[config.mk]
export PLATFORM = asap7
export DESIGN_NAME = fifo_rd_ctrl
export DESIGN_NICKNAME = d
export VERILOG_FILES = /design/src/rtl/fifo_pkg.sv /design/src/rtl/sync_2ff.sv /design/src/rtl/fifo_rd_ctrl.sv
export SDC_FILE = /design/constraint.sdc
export NUM_CORES = 1
export LEC_CHECK = 0
export BUFFER_PORTS_ARGS = -buffer_cell BUFx2_ASAP7_75t_R
export CAP_MARGIN = 5
export CORE_MARGIN = 1
export CORE_UTILIZATION = 50
export CORNER = TC
export DETAILED_ROUTE_END_ITERATION = 7
export PLACE_DENSITY = 0.82
export SLEW_MARGIN = 20
export SYNTH_ARGS = -nofsm -noshare
export SYNTH_HDL_FRONTEND = slang
export SYNTH_SLANG_ARGS = --single-unit
[constraint.sdc]
# times in ps, capacitances in fF
create_clock -name rd_clk -period 690 [get_ports rd_clk]
set_input_delay 138 -clock rd_clk [delete_from_list [all_inputs] [get_ports rd_clk]]
set_output_delay 138 -clock rd_clk [all_outputs]
set_load 2 [all_outputs]
[src/rtl/fifo_pkg.sv]
// rtl/fifo_pkg.sv - shared constants and gray-code helpers for the async FIFO
package fifo_pkg;

    localparam int ADDR_W = 4;
    localparam int DATA_W = 4;
    localparam int PTR_W  = ADDR_W + 1;
    localparam int DEPTH  = 1 << ADDR_W;

    // 32-bit wide so any pointer width up to 32 can zero-extend in and truncate out
    function automatic logic [31:0] bin2gray(input logic [31:0] b);
        return b ^ (b >> 1);
    endfunction

    function automatic logic [31:0] gray2bin(input logic [31:0] g);
        logic [31:0] b;
        b = g;
        for (int i = 1; i < 32; i++) begin
            b = b ^ (g >> i);
        end
        return b;
    endfunction

endpackage

[src/rtl/sync_2ff.sv]
// rtl/sync_2ff.sv - two-flop synchronizer with synchronous active-low reset
module sync_2ff #(
    parameter int W = 1
) (
    input  logic         clk,
    input  logic         resetn,
    input  logic [W-1:0] d,
    output logic [W-1:0] q
);

    logic [W-1:0] meta;

    always_ff @(posedge clk) begin
        if (!resetn) begin
            meta <= '0;
            q    <= '0;
        end else begin
            meta <= d;
            q    <= meta;
        end
    end

endmodule

[src/rtl/fifo_rd_ctrl.sv]
// rtl/fifo_rd_ctrl.sv - read-side controller of the gray-pointer async FIFO
module fifo_rd_ctrl #(
    parameter int ADDR_W = fifo_pkg::ADDR_W,
    parameter int DATA_W = fifo_pkg::DATA_W
) (
    input  logic              rd_clk,
    input  logic              rst_,
    input  logic [ADDR_W:0]   wr_ptr_gray,
    output logic [ADDR_W:0]   rd_ptr_gray,
    output logic              mem_rd_en,
    output logic [ADDR_W-1:0] mem_rd_addr,
    input  logic [DATA_W-1:0] mem_rd_data,
    output logic [DATA_W-1:0] out_data,
    output logic              out_valid,
    input  logic              out_ready,
    output logic [ADDR_W:0]   rd_level
);

    import fifo_pkg::bin2gray;
    import fifo_pkg::gray2bin;

    localparam int PTR_W = ADDR_W + 1;

    logic [PTR_W-1:0]  wq2_gray;
    logic [PTR_W-1:0]  wq2_bin;
    logic [PTR_W-1:0]  rd_ptr_bin;
    logic [PTR_W-1:0]  rd_ptr_next;
    logic              inflight;
    logic              mem_empty;
    logic              issue;
    logic              push;
    logic              pop;
    logic [DATA_W-1:0] obuf [2];
    logic              obuf_head;
    logic              obuf_tail;
    logic [1:0]        obuf_cnt;

    sync_2ff #(.W(PTR_W)) u_wptr_sync (
        .clk    (rd_clk),
        .resetn (rst_),
        .d      (wr_ptr_gray),
        .q      (wq2_gray)
    );

    assign wq2_bin   = PTR_W'(gray2bin(32'(wq2_gray)));
    assign mem_empty = (rd_ptr_bin == wq2_bin);
    assign out_valid = (obuf_cnt != 2'd0);
    assign pop       = out_valid && out_ready;
    assign push      = inflight;

    // Buffered plus in-flight words never exceed the two buffer slots, except
    // when a pop this cycle frees one for the word that lands next cycle.
    assign issue = !mem_empty &&
                   ((({1'b0, obuf_cnt} + {2'b00, inflight}) < 3'd2) || pop);

    assign rd_ptr_next = rd_ptr_bin + PTR_W'(issue);
    assign mem_rd_en   = issue;
    assign mem_rd_addr = rd_ptr_bin[ADDR_W-1:0];
    assign out_data    = obuf[obuf_head];
    assign rd_level    = wq2_bin - rd_ptr_bin;

    always_ff @(posedge rd_clk) begin
        if (!rst_) begin
            rd_ptr_bin  <= '0;
            rd_ptr_gray <= '0;
            inflight    <= 1'b0;
            obuf_head   <= 1'b0;
            obuf_tail   <= 1'b0;
            obuf_cnt    <= 2'd0;
            obuf[0]     <= '0;
            obuf[1]     <= '0;
        end else begin
            rd_ptr_bin  <= rd_ptr_next;
            rd_ptr_gray <= PTR_W'(bin2gray(32'(rd_ptr_next)));
            inflight    <= issue;
            if (push) begin
                obuf[obuf_tail] <= mem_rd_data;
                obuf_tail       <= !obuf_tail;
            end
            if (pop) begin
                obuf_head <= !obuf_head;
            end
            case ({push, pop})
                2'b10:   obuf_cnt <= obuf_cnt + 2'd1;
                2'b01:   obuf_cnt <= obuf_cnt - 2'd1;
                default: obuf_cnt <= obuf_cnt;
            endcase
        end
    end

    a_no_overflow: assert property (@(posedge rd_clk) disable iff (!rst_)
        !(push && (obuf_cnt == 2'd2) && !pop));

endmodule

[asap7_excerpts/config.mk]
# Excerpt of asap7/config.mk
# A value set with ?= is a default, which the design's own settings replace.
export DONT_USE_CELLS          = *x1p*_ASAP7* *xp*_ASAP7*
export DONT_USE_CELLS          += SDF* ICG*
export IO_PLACER_H             ?= M4
export IO_PLACER_V             ?= M5
export PLACE_DENSITY ?= 0.60
export MIN_ROUTING_LAYER       ?= M2
export MIN_CLK_ROUTING_LAYER   ?= M4
export MAX_ROUTING_LAYER       ?= M7
[asap7_excerpts/tech.lef]
# Excerpt of asap7/lef/asap7_tech_1x_201209.lef
LAYER M1
  TYPE ROUTING ;
  DIRECTION VERTICAL ;
  PITCH 0.036 ;
  WIDTH 0.018 ;
END M1
LAYER M2
  TYPE ROUTING ;
  DIRECTION HORIZONTAL ;
  WIDTH 0.018 ;
  PITCH 0.045 0.036 ;
END M2
LAYER M3
  TYPE ROUTING ;
  DIRECTION VERTICAL ;
  PITCH 0.036 ;
  WIDTH 0.018 ;
END M3
LAYER M4
  TYPE ROUTING ;
  DIRECTION HORIZONTAL ;
  PITCH 0.048 ;
  WIDTH 0.024 ;
END M4
LAYER M5
  TYPE ROUTING ;
  DIRECTION VERTICAL ;
  PITCH 0.048 ;
  WIDTH 0.024 ;
END M5
LAYER M6
  TYPE ROUTING ;
  DIRECTION HORIZONTAL ;
  PITCH 0.064 ;
  WIDTH 0.032 ;
END M6
LAYER M7
  TYPE ROUTING ;
  DIRECTION VERTICAL ;
  PITCH 0.064 ;
  WIDTH 0.032 ;
  TYPE ROUTING ;
  DIRECTION VERTICAL ;
END M7
# Excerpt of asap7/lef/asap7sc7p5t_28_R_1x_220121a.lef
SITE asap7sc7p5t
  CLASS CORE ;
  SIZE 0.054 BY 0.270 ;
END asap7sc7p5t
[asap7_excerpts/setRC.tcl]
# Excerpt of asap7/setRC.tcl
# kohm/um and fF/um, for estimates until the routed wires are extracted.
set_layer_rc -layer M2 -resistance 4.62311E-02 -capacitance 1.84542E-01
set_layer_rc -layer M3 -resistance 3.63251E-02 -capacitance 1.53955E-01
set_layer_rc -layer M4 -resistance 2.03083E-02 -capacitance 1.89434E-01
set_layer_rc -layer M5 -resistance 1.93005E-02 -capacitance 1.71593E-01
set_layer_rc -layer M6 -resistance 1.18619E-02 -capacitance 1.76146E-01
set_layer_rc -layer M7 -resistance 1.25311E-02 -capacitance 1.47030E-01
set_wire_rc -signal -resistance 3.23151E-02 -capacitance 1.73323E-01
set_wire_rc -clock -resistance 5.13971E-02 -capacitance 1.44549E-01
[asap7_excerpts/cells.lib]
/* An excerpt, not the whole library; the values are those that the flow read. It holds, for a
   selection of cell families, the type with the most instances after synthesis (run 1). Some cells
   of the worst setup path after synthesis (run 1) are included. Delay tables are given for some
   arcs of that path. Of an arc's conditions, only those that set its delay on the path are kept.
   All files have the units and conditions of the first. Everything else is left out. */
/* asap7/lib/NLDM/asap7sc7p5t_INVBUF_RVT_TT_nldm_220122.lib.gz */
library (asap7sc7p5t_INVBUF_RVT_TT_nldm_211120) {
  delay_model : table_lookup;
  capacitive_load_unit (1,ff);
  leakage_power_unit : "1pW";
  time_unit : "1ps";
  voltage_unit : "1V";
  nom_temperature : 25;
  nom_voltage : 0.7;
  operating_conditions (PVT_0P7V_25C) {
    process : 1;
    temperature : 25;
    voltage : 0.7;
  }
  cell (INVx1_ASAP7_75t_R) {
    area : 0.04374;
    leakage_power () {
      value : 51.1588;
    }
    pin (Y) {
      direction : output;
      function : "!A";
    }
    pin (A) {
      direction : input;
      capacitance : 0.619928;
    }
  }
}
/* asap7/lib/NLDM/asap7sc7p5t_SEQ_RVT_TT_nldm_220123.lib */
library (asap7sc7p5t_SEQ_RVT_TT_nldm_220123) {
  cell (DFFHQNx1_ASAP7_75t_R) {
    area : 0.2916;
    leakage_power () {
      value : 229.737;
    }
    pin (QN) {
      direction : output;
      function : "IQN";
    }
    pin (CLK) {
      direction : input;
      capacitance : 0.474736;
    }
    pin (D) {
      direction : input;
      capacitance : 0.558822;
    }
    ff (IQN,IQNN) {
      clocked_on : "CLK";
      next_state : "!D";
    }
  }
}
/* asap7/lib/NLDM/asap7sc7p5t_SIMPLE_RVT_TT_nldm_211120.lib.gz */
library (asap7sc7p5t_SIMPLE_RVT_TT_nldm_211120) {
  lu_table_template (delay_template_7x7_x1) {
    variable_1 : input_net_transition;
    variable_2 : total_output_net_capacitance;
  }
  cell (AND2x2_ASAP7_75t_R) {
    area : 0.08748;
    pin (Y) {
      direction : output;
      function : "(A * B)";
      timing () {
        related_pin : "B";
        timing_sense : positive_unate;
        timing_type : combinational;
        cell_fall (delay_template_7x7_x1) {
          index_1 ("5, 10, 20, 40, 80, 160, 320");
          index_2 ("1.44, 2.88, 5.76, 11.52, 23.04, 46.08, 92.16");
          values ( \
            "19.0076, 22.1021, 27.4, 37.0981, 55.9564, 93.4625, 168.359", \
            "20.6979, 23.8095, 29.1045, 38.8141, 57.6798, 95.1968, 170.106", \
            "24.3725, 27.4639, 32.7735, 42.4365, 61.305, 98.8263, 173.737", \
            "30.8326, 34.0313, 39.3245, 49.0644, 67.8802, 105.382, 180.273", \
            "39.9316, 43.3393, 48.9381, 58.8166, 77.7734, 115.191, 190.062", \
            "52.7046, 56.5145, 62.5248, 72.6568, 91.5942, 129.17, 203.843", \
            "70.514, 74.9035, 81.5415, 92.181, 111.274, 148.692, 223.792" \
          );
        }
      }
    }
    pin (A) {
      direction : input;
      capacitance : 0.483326;
    }
    pin (B) {
      direction : input;
      capacitance : 0.526322;
    }
  }
  cell (NAND2x1_ASAP7_75t_R) {
    area : 0.08748;
    leakage_power () {
      value : 91.2355;
    }
    pin (Y) {
      direction : output;
      function : "(!A) + (!B)";
    }
    pin (A) {
      direction : input;
      capacitance : 0.990183;
    }
    pin (B) {
      direction : input;
      capacitance : 0.990331;
    }
  }
  cell (XOR2x2_ASAP7_75t_R) {
    area : 0.16038;
    pin (Y) {
      direction : output;
      function : "(A * !B) + (!A * B)";
      timing () {
        related_pin : "B";
        timing_sense : negative_unate;
        timing_type : combinational;
        when : "A";
        cell_rise (delay_template_7x7_x1) {
          index_1 ("5, 10, 20, 40, 80, 160, 320");
          index_2 ("1.44, 2.88, 5.76, 11.52, 23.04, 46.08, 92.16");
          values ( \
            "32.5345, 36.3248, 42.84, 54.7157, 77.7193, 123.356, 214.509", \
            "34.2749, 38.0655, 44.5554, 56.4433, 79.4343, 125.095, 216.234", \
            "37.7394, 41.5295, 48.0387, 59.902, 82.9035, 128.555, 219.702", \
            "43.6157, 47.4716, 53.9766, 65.8144, 88.7999, 134.452, 225.6", \
            "52.0016, 55.7896, 62.2897, 74.1808, 97.1982, 142.854, 233.986", \
            "63.9462, 67.7605, 74.2719, 86.1931, 109.219, 154.952, 246.014", \
            "81.2097, 85.0174, 91.5746, 103.507, 126.559, 172.199, 263.328" \
          );
        }
      }
    }
    pin (A) {
      direction : input;
      capacitance : 0.920837;
    }
    pin (B) {
      direction : input;
      capacitance : 0.972031;
    }
  }
}
**Use of the excerpt's cells after synthesis (run 1)**

Instances and area:

| cell | number | area of all instances (um^2) |
|---|---|---|
| DFFHQNx1 | 33 | 9.623 |
| NAND2x1 | 19 | 1.662 |
| INVx1 | 17 | 0.744 |
| AND2x2 | 16 | 1.400 |
| XOR2x2 | 3 | 0.481 |
| types not in the excerpt (25) | 101 | 11.504 |
| all cells | 189 | 25.413 |

**Cell delays on the worst setup path before layout (run 1)**

Ideal clock, no wire load.

- Path kind: register to output
- Launch clock arrival: 0.0 ps

Arc by arc:

| cell | pins | edge in and out | slew at the input (ps) | fanout | load (fF) | cell delay (ps) | arrival at the output (ps) |
|---|---|---|---|---|---|---|---|
| DFFHQNx1 | CLK->QN | rise->fall | 0.0 | 5 | 4.98 | 66.3 | 66.3 |
| XNOR2x1 | A->Y | fall->fall | 48.2 | 3 | 2.64 | 35.4 | 101.7 |
| XOR2x2 | B->Y | fall->rise | 27.2 | 5 | 4.43 | 47.2 | 148.9 |
| XNOR2x2 | A->Y | rise->fall | 25.6 | 1 | 0.53 | 37.5 | 186.4 |
| AND2x2 | B->Y | fall->fall | 8.9 | 1 | 1.49 | 20.5 | 206.9 |
| FAx1 | CI->CON | fall->rise | 11.3 | 1 | 0.94 | 22.2 | 229.1 |
| XNOR2x2 | B->Y | rise->fall | 41.7 | 1 | 0.84 | 40.9 | 270.0 |
| XNOR2x2 | B->Y | fall->rise | 10.2 | 1 | 2.00 | 31.1 | 301.0 |

- Arrival: 301.0 ps
- Data required time: 552.0 ps
- Setup slack: 251.0 ps

==> reports/results.tsv, run 1 <==
metric	value	unit
port_buffers	31	
nNetsFinal	229	
peakVddDrop	1.15	mV
worstPathMaxFanout	5	
intPower	118	uW
synth_nets	202	
rr_endpoint	rd_ptr_bin[4]	
critPathLaunchType	register	
switching_share	0.326	
insertion_delay	50	ps
hp-class	register to register	
netlist_area	25.4	sq um
rsz0062_at_grt	no	
whs_path_depth	1	
drtPass1Iterations	2	
pin_count	32	
maxSlewHeadroom	0.671	
cp.arrival	385	ps
slew_violations	0	
power_switching	57.0	uW
skew	4.13	ps
route.m3.wl	156	um
die_w	9.13	um
grt_pass1_vias	1417	
fin_crit_sh	0.757	
synthCells	189	
cts_made_buffers	5	
clk_path_buf_depth	2	
maxCapViolations	0	
wl_m4	24	um
r2r_slack	359	ps
grt_max_degree	32	
die-area	83.3	sq um
final_area	28.8	sq um
p_per_area	6080	mW/mm^2
critical_path_required	552	ps
setup_viol	0	
hold_viol	0	
drive_gt1_frac	0.444	
grtUsageTotal	0.0554	
n_antenna_cell	0	
cts_resized	0	
placed_area	28.2	sq um
vias	1539	
routed_via_density	5.74	
place_hpwl	275	um
end_kind	output pin	
pwr-share-clk	0.165	
pwr-share-seq	0.441	
cts_tree	done	
comb_power_share	0.395	
hold_path_startpoint	u_wptr_sync.meta[1]	
leakage	0.0240	uW
ys_seq_area_frac	0.379	
grt_overflow	0	
post-cts-setup-buffer-count	0	
drc	0	
rows	26	
dieHeight	9.13	um
synth-seq-cells	33	
area_growth_syn_to_layout	13.3	%
cts_max_level	2	
yosysWarningCount	1	
whs_endpoint	u_wptr_sync.q[1]	
initial_utilization	0.512	
coreArea	49.7	sq um
crit_type	register to output pin	
fmax	1910	MHz
drt-total-wl	355	um
wire_per_inst	1.32	um
drt_iter0_markers	31	
cts.sinks	33	
m2Wirelength	159	um
syn_area_per_cell	0.134	sq um
layout_min_cycle_time	523	ps
tightest_slew	105	ps
fillers	276	
status	finished, final reports clean	
gp_congestion	0.503	
cts-root-buf	BUFx2	
synth_cell_types	30	
setup-tns-final	0	ps
grt_pass1_wl	606	um
r2r-start	u_wptr_sync.q[4]	
worst-r2r-cell-count	6	
ant_nets	0	
clk_pin_slew	29	ps
ctsHoldBuffers	0	
==> logic make-up (layout without fill, tap and decap cells) <==
group / Yosys count / count (layout) / share of synthesized area
adders and majority gates: 2 / 2 / 0.0132
xor gates and xnor gates: 19 / 19 / 0.122
DFF: 33 / 33 / 0.379
buffers and inverters: 28 / 55 / 0.0671
and+or+nand+nor: 71 / 71 / 0.259
AOI/OAI and AO/OA: 36 / 36 / 0.161
==> cells in the mapped netlist (all sizes together) <==
| library cell | number | area share |
|---|---|---|
| DFFHQN | 33 | 0.38 |
| NAND2 | 20 | 0.071 |
| INV | 17 | 0.029 |
| AND2 | 16 | 0.055 |
| XNOR2 | 16 | 0.10 |
| BUF | 11 | 0.038 |
| NOR2 | 11 | 0.038 |
| OA211 | 11 | 0.050 |
| OA21 | 8 | 0.032 |
| AND3 | 7 | 0.024 |
| OR3 | 7 | 0.024 |
| AO21 | 6 | 0.021 |
| OAI21 | 5 | 0.023 |
| AOI21 | 4 | 0.018 |
| OR4 | 3 | 0.013 |
| XOR2 | 3 | 0.019 |
| AND4 | 2 | 0.0080 |
| NOR3 | 2 | 0.013 |
| OR2 | 2 | 0.0069 |
| AOI211 | 1 | 0.0069 |
| FA | 1 | 0.0080 |
| MAJ | 1 | 0.0052 |
| NAND3 | 1 | 0.0063 |
| OA31 | 1 | 0.0086 |
==> layout by cell type, fill, tap and decap left out, types with 5 or more instances in the layout <==
cell	n
AND2x2	16
AND3x1	7
AO21x1	5
BUFx2	37
DFFHQNx1	33
INVx1	17
NAND2x1	19
NOR2x1	11
OA211x2	11
OA21x2	8
OAI21x1	5
OR3x1	7
XNOR2x2	13
==> layout make-up <==
type | count | area, sq um | share of cell area
Inverter | 17 | 0.744 | 0.0258
Clock buffer | 7 | 0.554 | 0.0193
Timing Repair Buffer | 31 | 2.26 | 0.0785
Tap cell | 52 | 1.52 | 0.0527
Sequential cell | 33 | 9.62 | 0.334
Multi-Input combinational cell | 128 | 14.1 | 0.489
==> per-stage QoR <==
stage           util  worst slack [ps]  cells  power [uW]  hold slack [ps]
3_5_place_dp   0.568               226    261         149             46.7
6_report       0.580               167    268         175             42.7
5_1_grt        0.580               154    268         182             44.8
3_3_place_gp   0.568               229    261         148             46.6
4_1_cts        0.580               165    268         176             44.1
2_1_floorplan      -               251    189         135             45.1
==> layer usage <==
layer,part of all wire,vias to the layer above,global-route usage
M2,0.45,782,0.133
M5,0.039,0,0.0280
M3,0.44,73,0.0905
M1,-,662,-
M7,0,-,0
M6,0,0,0
M4,0.068,22,0.0230
==> registers in the layout, indices dropped and copies added (netlist names), named ones only <==
signal / count
obuf: 8
u_wptr_sync.meta: 5
rd_ptr_bin: 5
obuf_cnt: 2
inflight: 1
rd_ptr_gray: 4
u_wptr_sync.q: 5
obuf_tail: 1
obuf_head: 1
==> how the worst max path moves through the flow <==
| stage | startpoint | endpoint | slack [ps] | depth (start not counted) |
|---|---|---|---|---|
| global placement | u_wptr_sync.q[4] | rd_level[2] | 229 | 8 |
| CTS | u_wptr_sync.q[4] | rd_level[2] | 165 | 8 |
| finish | u_wptr_sync.q[4] | rd_level[2] | 167 | 8 |
| detailed placement | u_wptr_sync.q[4] | rd_level[2] | 226 | 8 |
| floorplan | u_wptr_sync.q[4] | rd_level[2] | 251 | 7 |
| global route | u_wptr_sync.q[4] | rd_level[2] | 154 | 8 |
==> critical path, stage by stage (launching register included) <==
cell and delay, ps:
DFFHQNx1 77, XNOR2x1 37, XOR2x2 49, XNOR2x2 38, AND2x2 21, FAx1 23
XNOR2x2 41, XNOR2x2 28, BUFx2 20
==> power groups by stage <==
stage | Combinational, uW | Clock, uW | Sequential (uW)
4_1_cts | 69.7 | 29.4 | 77.2
3_5_place_dp | 69.5 | 0 | 79.6
5_1_grt | 72.3 | 31.5 | 77.7
3_3_place_gp | 68.9 | 0 | 79.5
6_report | 69.0 | 28.8 | 77.1
2_1_floorplan | 59.1 | 0 | 76.2
(Power assumes the default switching activity.)
==> run 2: changes to the inputs <==
--- a/config.mk
+++ b/config.mk
@@ -5,13 +5,14 @@
 export SDC_FILE = /design/constraint.sdc
 export NUM_CORES = 1
 export LEC_CHECK = 0
+export ABC_AREA = 1
 export BUFFER_PORTS_ARGS = -buffer_cell BUFx2_ASAP7_75t_R
 export CAP_MARGIN = 5
 export CORE_MARGIN = 1
 export CORE_UTILIZATION = 50
 export CORNER = TC
 export DETAILED_ROUTE_END_ITERATION = 7
-export PLACE_DENSITY = 0.82
+export PLACE_DENSITY = 0.83
 export SLEW_MARGIN = 20
 export SYNTH_ARGS = -nofsm -noshare
 export SYNTH_HDL_FRONTEND = slang
==> constraint.sdc (replaced) <==
# times in ps, capacitances in fF
create_clock -name rd_clk -period 502 [get_ports rd_clk]
set_input_delay 100.4 -clock rd_clk [delete_from_list [all_inputs] [get_ports rd_clk]]
set_output_delay 100.4 -clock rd_clk [all_outputs]
set_load 2 [all_outputs]
==> run 2 against run 1 <==
  * First-iteration DRC count shrank 42%
  * Worst setup slack lost 150 ps
  * Critical path depth grew 2
  * Sequential power grew 56%
  * Clock skew grew 0.68 ps
  * Critical path type unchanged
  * Largest cell class unchanged
==> reports/results.tsv, run 2 <==
metric	value	unit	change
cp.arrival	387	ps	was 385 ps
final_common_cell	BUFx2		unchanged
drtPass1Iterations	2		unchanged
routed_via_density	5.40		was 5.74
hp-class	register to register		unchanged
cts_tree	done		unchanged
cp_cell_sequence	XOR2x1 > NAND2x1 > AOI21x1 > NOR2x2 > XOR2x1 > OR2x2 > AOI21x1 > OA21x2 > XNOR2x2 > BUFx2		was XNOR2x1 > XOR2x2 > XNOR2x2 > AND2x2 > FAx1 > XNOR2x2 > XNOR2x2 > BUFx2
pin_count	32		unchanged
layout_min_cycle_time	487	ps	
port_buffers	31		unchanged
yosysMostFrequentCell	DFFHQNx1		unchanged
cts_made_buffers	5		unchanged
dp_slack	69.7	ps	was 226 ps
netlist_area	23.4	sq um	was 25.4 sq um
ys_dominant_reg_cell	DFFHQNx1		unchanged
clk_path_buf_depth	2		unchanged
synth_cell_types	22		was 30
nNetsFinal	227		was 229
grtUsageTotal	0.0575		was 0.0554
grt_pass1_vias	1369		was 1417
place_hpwl	273	um	was 275 um
n_antenna_cell	0		unchanged
skew	4.81	ps	was 4.13 ps
synth-seq-cells	33		unchanged
m2Wirelength	133	um	was 159 um
p_per_area	10600	mW/mm^2	was 6080 mW/mm^2
drt-total-wl	335	um	was 355 um
vias	1431		was 1539
wire_per_inst	1.26	um	was 1.32 um
post-cts-setup-buffer-count	0		unchanged
clk_pin_slew	30	ps	was 29 ps
fin_crit_sh	0.970		
synth_nets	193		was 202
cpPeakStageDelay	72	ps	was 77 ps
synth.top_cell.area_share	0.411		was 0.379
route.m3.wl	149	um	was 156 um
leakage	0.0217	uW	was 0.0240 uW
cts_resized	0		unchanged
regMostFlops	obuf		unchanged
rows	25		was 26
dieHeight	8.85	um	was 9.13 um
maxSlewHeadroom	0.563		was 0.671
coreArea	45.9	sq um	was 49.7 sq um
syn_area_per_cell	0.130	sq um	was 0.134 sq um
critPathLaunchType	register		unchanged
cts_max_level	2		unchanged
die-area	78.2	sq um	was 83.3 sq um
ys_seq_area_frac	0.411		was 0.379
synth_commonest_cells	DFFHQNx1, INVx1, NOR2x1		was DFFHQNx1, NAND2x1, INVx1
crit_buf_inv	1		unchanged
initial_utilization	0.510		was 0.512
drt_iter0_markers	18		was 31
gp_congestion	0.499		was 0.503
synthCells	180		was 189
synthArstFlopShare	0		unchanged
cpMaxStageDelayCell	DFFHQNx1		unchanged
slew_violations	0		unchanged
worstPathMaxFanout	4		was 5
mostFrequentLayoutCells	BUFx2, DFFHQNx1, INVx1		was BUFx2, DFFHQNx1, NAND2x1
grt_pass1_wl	568	um	was 606 um
end_kind	output pin		unchanged
status	finished, final reports clean		unchanged
hold_viol	0		unchanged
critical_path_required	402	ps	was 552 ps
hold_ws	43.7	ps	was 42.7 ps
synth_top_area_cell	DFFHQNx1		unchanged
crit_family	XOR/XNOR gates		unchanged
setup_viol	0		unchanged
peakVddDrop	2.04	mV	was 1.15 mV
largest_reg_flops	8		unchanged
tightest_slew	140	ps	was 105 ps
setup-tns-final	0	ps	unchanged
ctsHoldBuffers	0		unchanged
yosysWarningCount	1		unchanged
grt_max_degree	18		was 32
drive_gt1_frac	0.321		was 0.444
die_w	8.85	um	was 9.13 um
area_growth_syn_to_layout	17.1	%	was 13.3%
cts.sinks	33		unchanged
p_total	292	uW	was 175 uW
crit_type	register to output pin		unchanged
setup_slack	14.9	ps	was 167 ps
fmax	2050	MHz	
insertion_delay	50	ps	about the same
ant_nets	0		unchanged
synthTopCellsByArea	DFFHQNx1, NOR2x1, AOI21x1		was DFFHQNx1, XNOR2x2, NAND2x1
cts-root-buf	BUFx2		unchanged
maxCapViolations	0		unchanged
drc	0		unchanged
wl_m4	35	um	was 24 um
grt_overflow	0		unchanged
[run 2: cell families (layout without fill, tap and decap cells)]
logic type,count (synthesis),count (layout),synth area share
XOR/XNOR,8,8,0.0560
AND/OR/NAND/NOR,52,52,0.208
flip-flops,33,33,0.411
adder cells (fa/ha/maj),1,1,0.00871
buffers and inverters,37,72,0.0778
AO/OA/AOI/OAI,49,49,0.238
[run 2: worst paths after layout]
check | startpoint | to | slack (ps) | cells after the start
setup / recovery | u_wptr_sync.q[4] | rd_level[4] | 15 | 10
hold reg to reg | u_wptr_sync.meta[3] | u_wptr_sync.q[3] | 44 | 1
setup reg to reg | u_wptr_sync.q[4] | rd_ptr_bin[3] | 111 | 9
hold / removal | u_wptr_sync.meta[3] | u_wptr_sync.q[3] | 44 | 1
[run 2: layout make-up]
| cell class | instances | area [sq um] |
|---|---|---|
| repair buffers | 33 | 2.43 |
| clock buffers | 8 | 0.583 |
| inverters | 31 | 1.36 |
| flip-flops and latches | 33 | 9.62 |
| well taps | 50 | 1.46 |
| fillers | 260 | 18.5 |
| multi-input cells | 110 | 12.0 |
[run 2: metal layers]
metal | global-route usage | vias up | share of wire
M5 | 0.0273 | 0 | 0.048
M3 | 0.0976 | 66 | 0.44
M2 | 0.128 | 709 | 0.40
M4 | 0.0304 | 22 | 0.10
M7 | 0 | - | 0
M1 | - | 634 | -
M6 | 0 | 0 | 0
[run 2: through the flow]
step	area, sq um	utilization	std cells
CTS	27.4	0.596	264
detailed placement	26.8	0.583	256
finish	27.4	0.597	265
global route	27.4	0.597	265
floorplan	23.4	-	180
global placement	26.8	0.583	256
[run 2: where the power goes]
group / internal [uW] / switching, uW
clock network: 15.9 / 23.7
registers: 105 / 14.6
logic: 60.7 / 71.2
total: 182 / 110
==> run 3: changes to the inputs <==
--- a/config.mk
+++ b/config.mk
@@ -7,12 +7,12 @@
 export LEC_CHECK = 0
 export ABC_AREA = 1
 export BUFFER_PORTS_ARGS = -buffer_cell BUFx2_ASAP7_75t_R
-export CAP_MARGIN = 5
+export CAP_MARGIN = 10
 export CORE_MARGIN = 1
-export CORE_UTILIZATION = 50
+export CORE_UTILIZATION = 56
 export CORNER = TC
 export DETAILED_ROUTE_END_ITERATION = 7
-export PLACE_DENSITY = 0.83
+export PLACE_DENSITY = 0.9
 export SLEW_MARGIN = 20
 export SYNTH_ARGS = -nofsm -noshare
 export SYNTH_HDL_FRONTEND = slang
==> run 3 against run 2 <==
  * Clock power grew 48%
  * Final cell count shrank 1.1%
  * Worst setup slack gained 0.89 ps
  * Highest routed layer unchanged
  * Clock-buffer cell count shrank 1
  * Cell area grew 1.4%
  * Routed wire length grew 1.5%
  * Largest cell class unchanged
  * Power grew 6.2%
==> reports/results.tsv, run 3 (synthesis results as in run 2) <==
metric	value	unit	change
nNetsFinal	229		was 227
drt-total-wl	340	um	was 335 um
leakage	0.0227	uW	was 0.0217 uW
hold_path_startpoint	u_wptr_sync.meta[4]		was u_wptr_sync.meta[3]
cts_made_buffers	5		unchanged
cts_max_level	2		unchanged
maxSlewHeadroom	0.550		was 0.563
critical_path_required	402	ps	about the same
fmax	2060	MHz	was 2050 MHz
slew_violations	0		unchanged
cts.sinks	33		unchanged
cts-root-buf	BUFx2		unchanged
final_area	27.8	sq um	was 27.4 sq um
peakVddDrop	3.27	mV	was 2.04 mV
grt_pass1_vias	1456		was 1369
final_common_cell	BUFx2		unchanged
gp_congestion	0.484		was 0.499
grt_pass1_wl	606	um	was 568 um
area_growth_syn_to_layout	18.8	%	was 17.1%
drive_gt1_frac	0.324		was 0.321
worst-r2r-cell-count	11		was 9
r2r_slack	97	ps	was 111 ps
pin_count	32		unchanged
final_util	0.697		was 0.597
ant_nets	0		unchanged
p_per_area	11100	mW/mm^2	was 10600 mW/mm^2
multiInputGateArea	12.0	sq um	unchanged
rr_endpoint	rd_ptr_bin[4]		was rd_ptr_bin[3]
tightest_slew	144	ps	was 140 ps
fillers	221		was 260
route.m3.wl	163	um	was 149 um
cts_tree	done		unchanged
status	finished, final reports clean		unchanged
worstPathMaxFanout	4		unchanged
grt_max_degree	18		unchanged
place_hpwl	274	um	was 273 um
largest_reg_flops	8		unchanged
dieHeight	8.47	um	was 8.85 um
drc	0		unchanged
mostFrequentLayoutCells	BUFx2, DFFHQNx1, INVx1		unchanged
setup_slack	15.8	ps	was 14.9 ps
m2Wirelength	130	um	was 133 um
whs_endpoint	u_wptr_sync.q[4]		was u_wptr_sync.q[3]
die_w	8.47	um	was 8.85 um
crit_type	register to output pin		unchanged
initial_utilization	0.587		was 0.510
layout_min_cycle_time	486	ps	was 487 ps
port_buffers	31		unchanged
grtUsageTotal	0.0686		was 0.0575
hold_ws	45.6	ps	was 43.7 ps
regMostFlops	obuf		unchanged
drt_iter0_markers	30		was 18
drtPass1Iterations	2		unchanged
register_area	9.62	sq um	unchanged
maxCapViolations	0		unchanged
dp_slack	66.9	ps	was 69.7 ps
coreArea	39.9	sq um	was 45.9 sq um
clk_path_buf_depth	2		unchanged
cp.arrival	386	ps	was 387 ps
wl_m4	33	um	was 35 um
fin_crit_sh	0.969		was 0.970
placed_area	26.6	sq um	was 26.8 sq um
whs_path_depth	1		unchanged
wire_per_inst	1.30	um	was 1.26 um
n_antenna_cell	0		unchanged
hp-class	register to register		unchanged
setup_viol	0		unchanged
die-area	71.7	sq um	was 78.2 sq um
r2r-start	u_wptr_sync.q[4]		unchanged
end_kind	output pin		unchanged
hold_viol	0		unchanged
rows	23		was 25
top_layer_used	M5		unchanged
skew	4.22	ps	was 4.81 ps
critPathLaunchType	register		unchanged
grt_overflow	0		unchanged
insertion_delay	51	ps	was 50 ps
clk_pin_slew	29	ps	was 30 ps
vias	1450		was 1431
routed_via_density	5.53		was 5.40
run 3: per-stage QoR:
stage,power [uW],setup TNS (ps),instances
finish,310,0,262
global route,322,-0.778,262
CTS,311,0,258
detailed placement,255,0,251
global placement,254,0,251
floorplan,227,0,180
run 3: worst max-delay path by stage:
stage	slack, ps	from	to
global route	-0.8	u_wptr_sync.q[4]	rd_level[2]
detailed placement	67	u_wptr_sync.q[4]	rd_level[4]
finish	16	u_wptr_sync.q[4]	rd_level[4]
floorplan	97	u_wptr_sync.q[4]	rd_level[1]
global placement	73	u_wptr_sync.q[4]	rd_level[4]
CTS	6	u_wptr_sync.q[4]	rd_level[4]
run 3: critical path: stages (launching register included):
cell and delay [ps]:
DFFHQNx1 72, XOR2x1 37, NAND2x1 22, AOI21x1 23
NOR2x2 22, XOR2x1 32, OR2x2 30, AOI21x1 16
OA21x2 25, XNOR2x2 34, BUFx2 21
run 3: layout make-up:
cell class,count,share of cell area
Multi-Input combinational cell,110,0.431
Timing Repair Buffer,35,0.0938
Inverter,31,0.0487
Tap cell,46,0.0482
Sequential cell,33,0.346
Clock buffer,7,0.0330
run 3: what timing repair did:
action / in CTS / in global routing
resized for setup: 0 / 0
setup buffers: 0 / 4
endpoints found under the setup margin: 0 / 3
hold buffers: 0 / 0
run 3: where the power goes:
group / switching, uW / total [uW] / internal, uW
registers: 14.6 / 120 / 105
clock network: 25.1 / 58.6 / 33.5
logic: 71.2 / 131 / 60.0
run 3: metal layers:
layer / global-route usage / vias up
M7: 0 / -
M6: 0 / 0
M5: 0.0227 / 0
M4: 0.0408 / 21
M3: 0.135 / 62
M2: 0.138 / 731
M1: - / 636
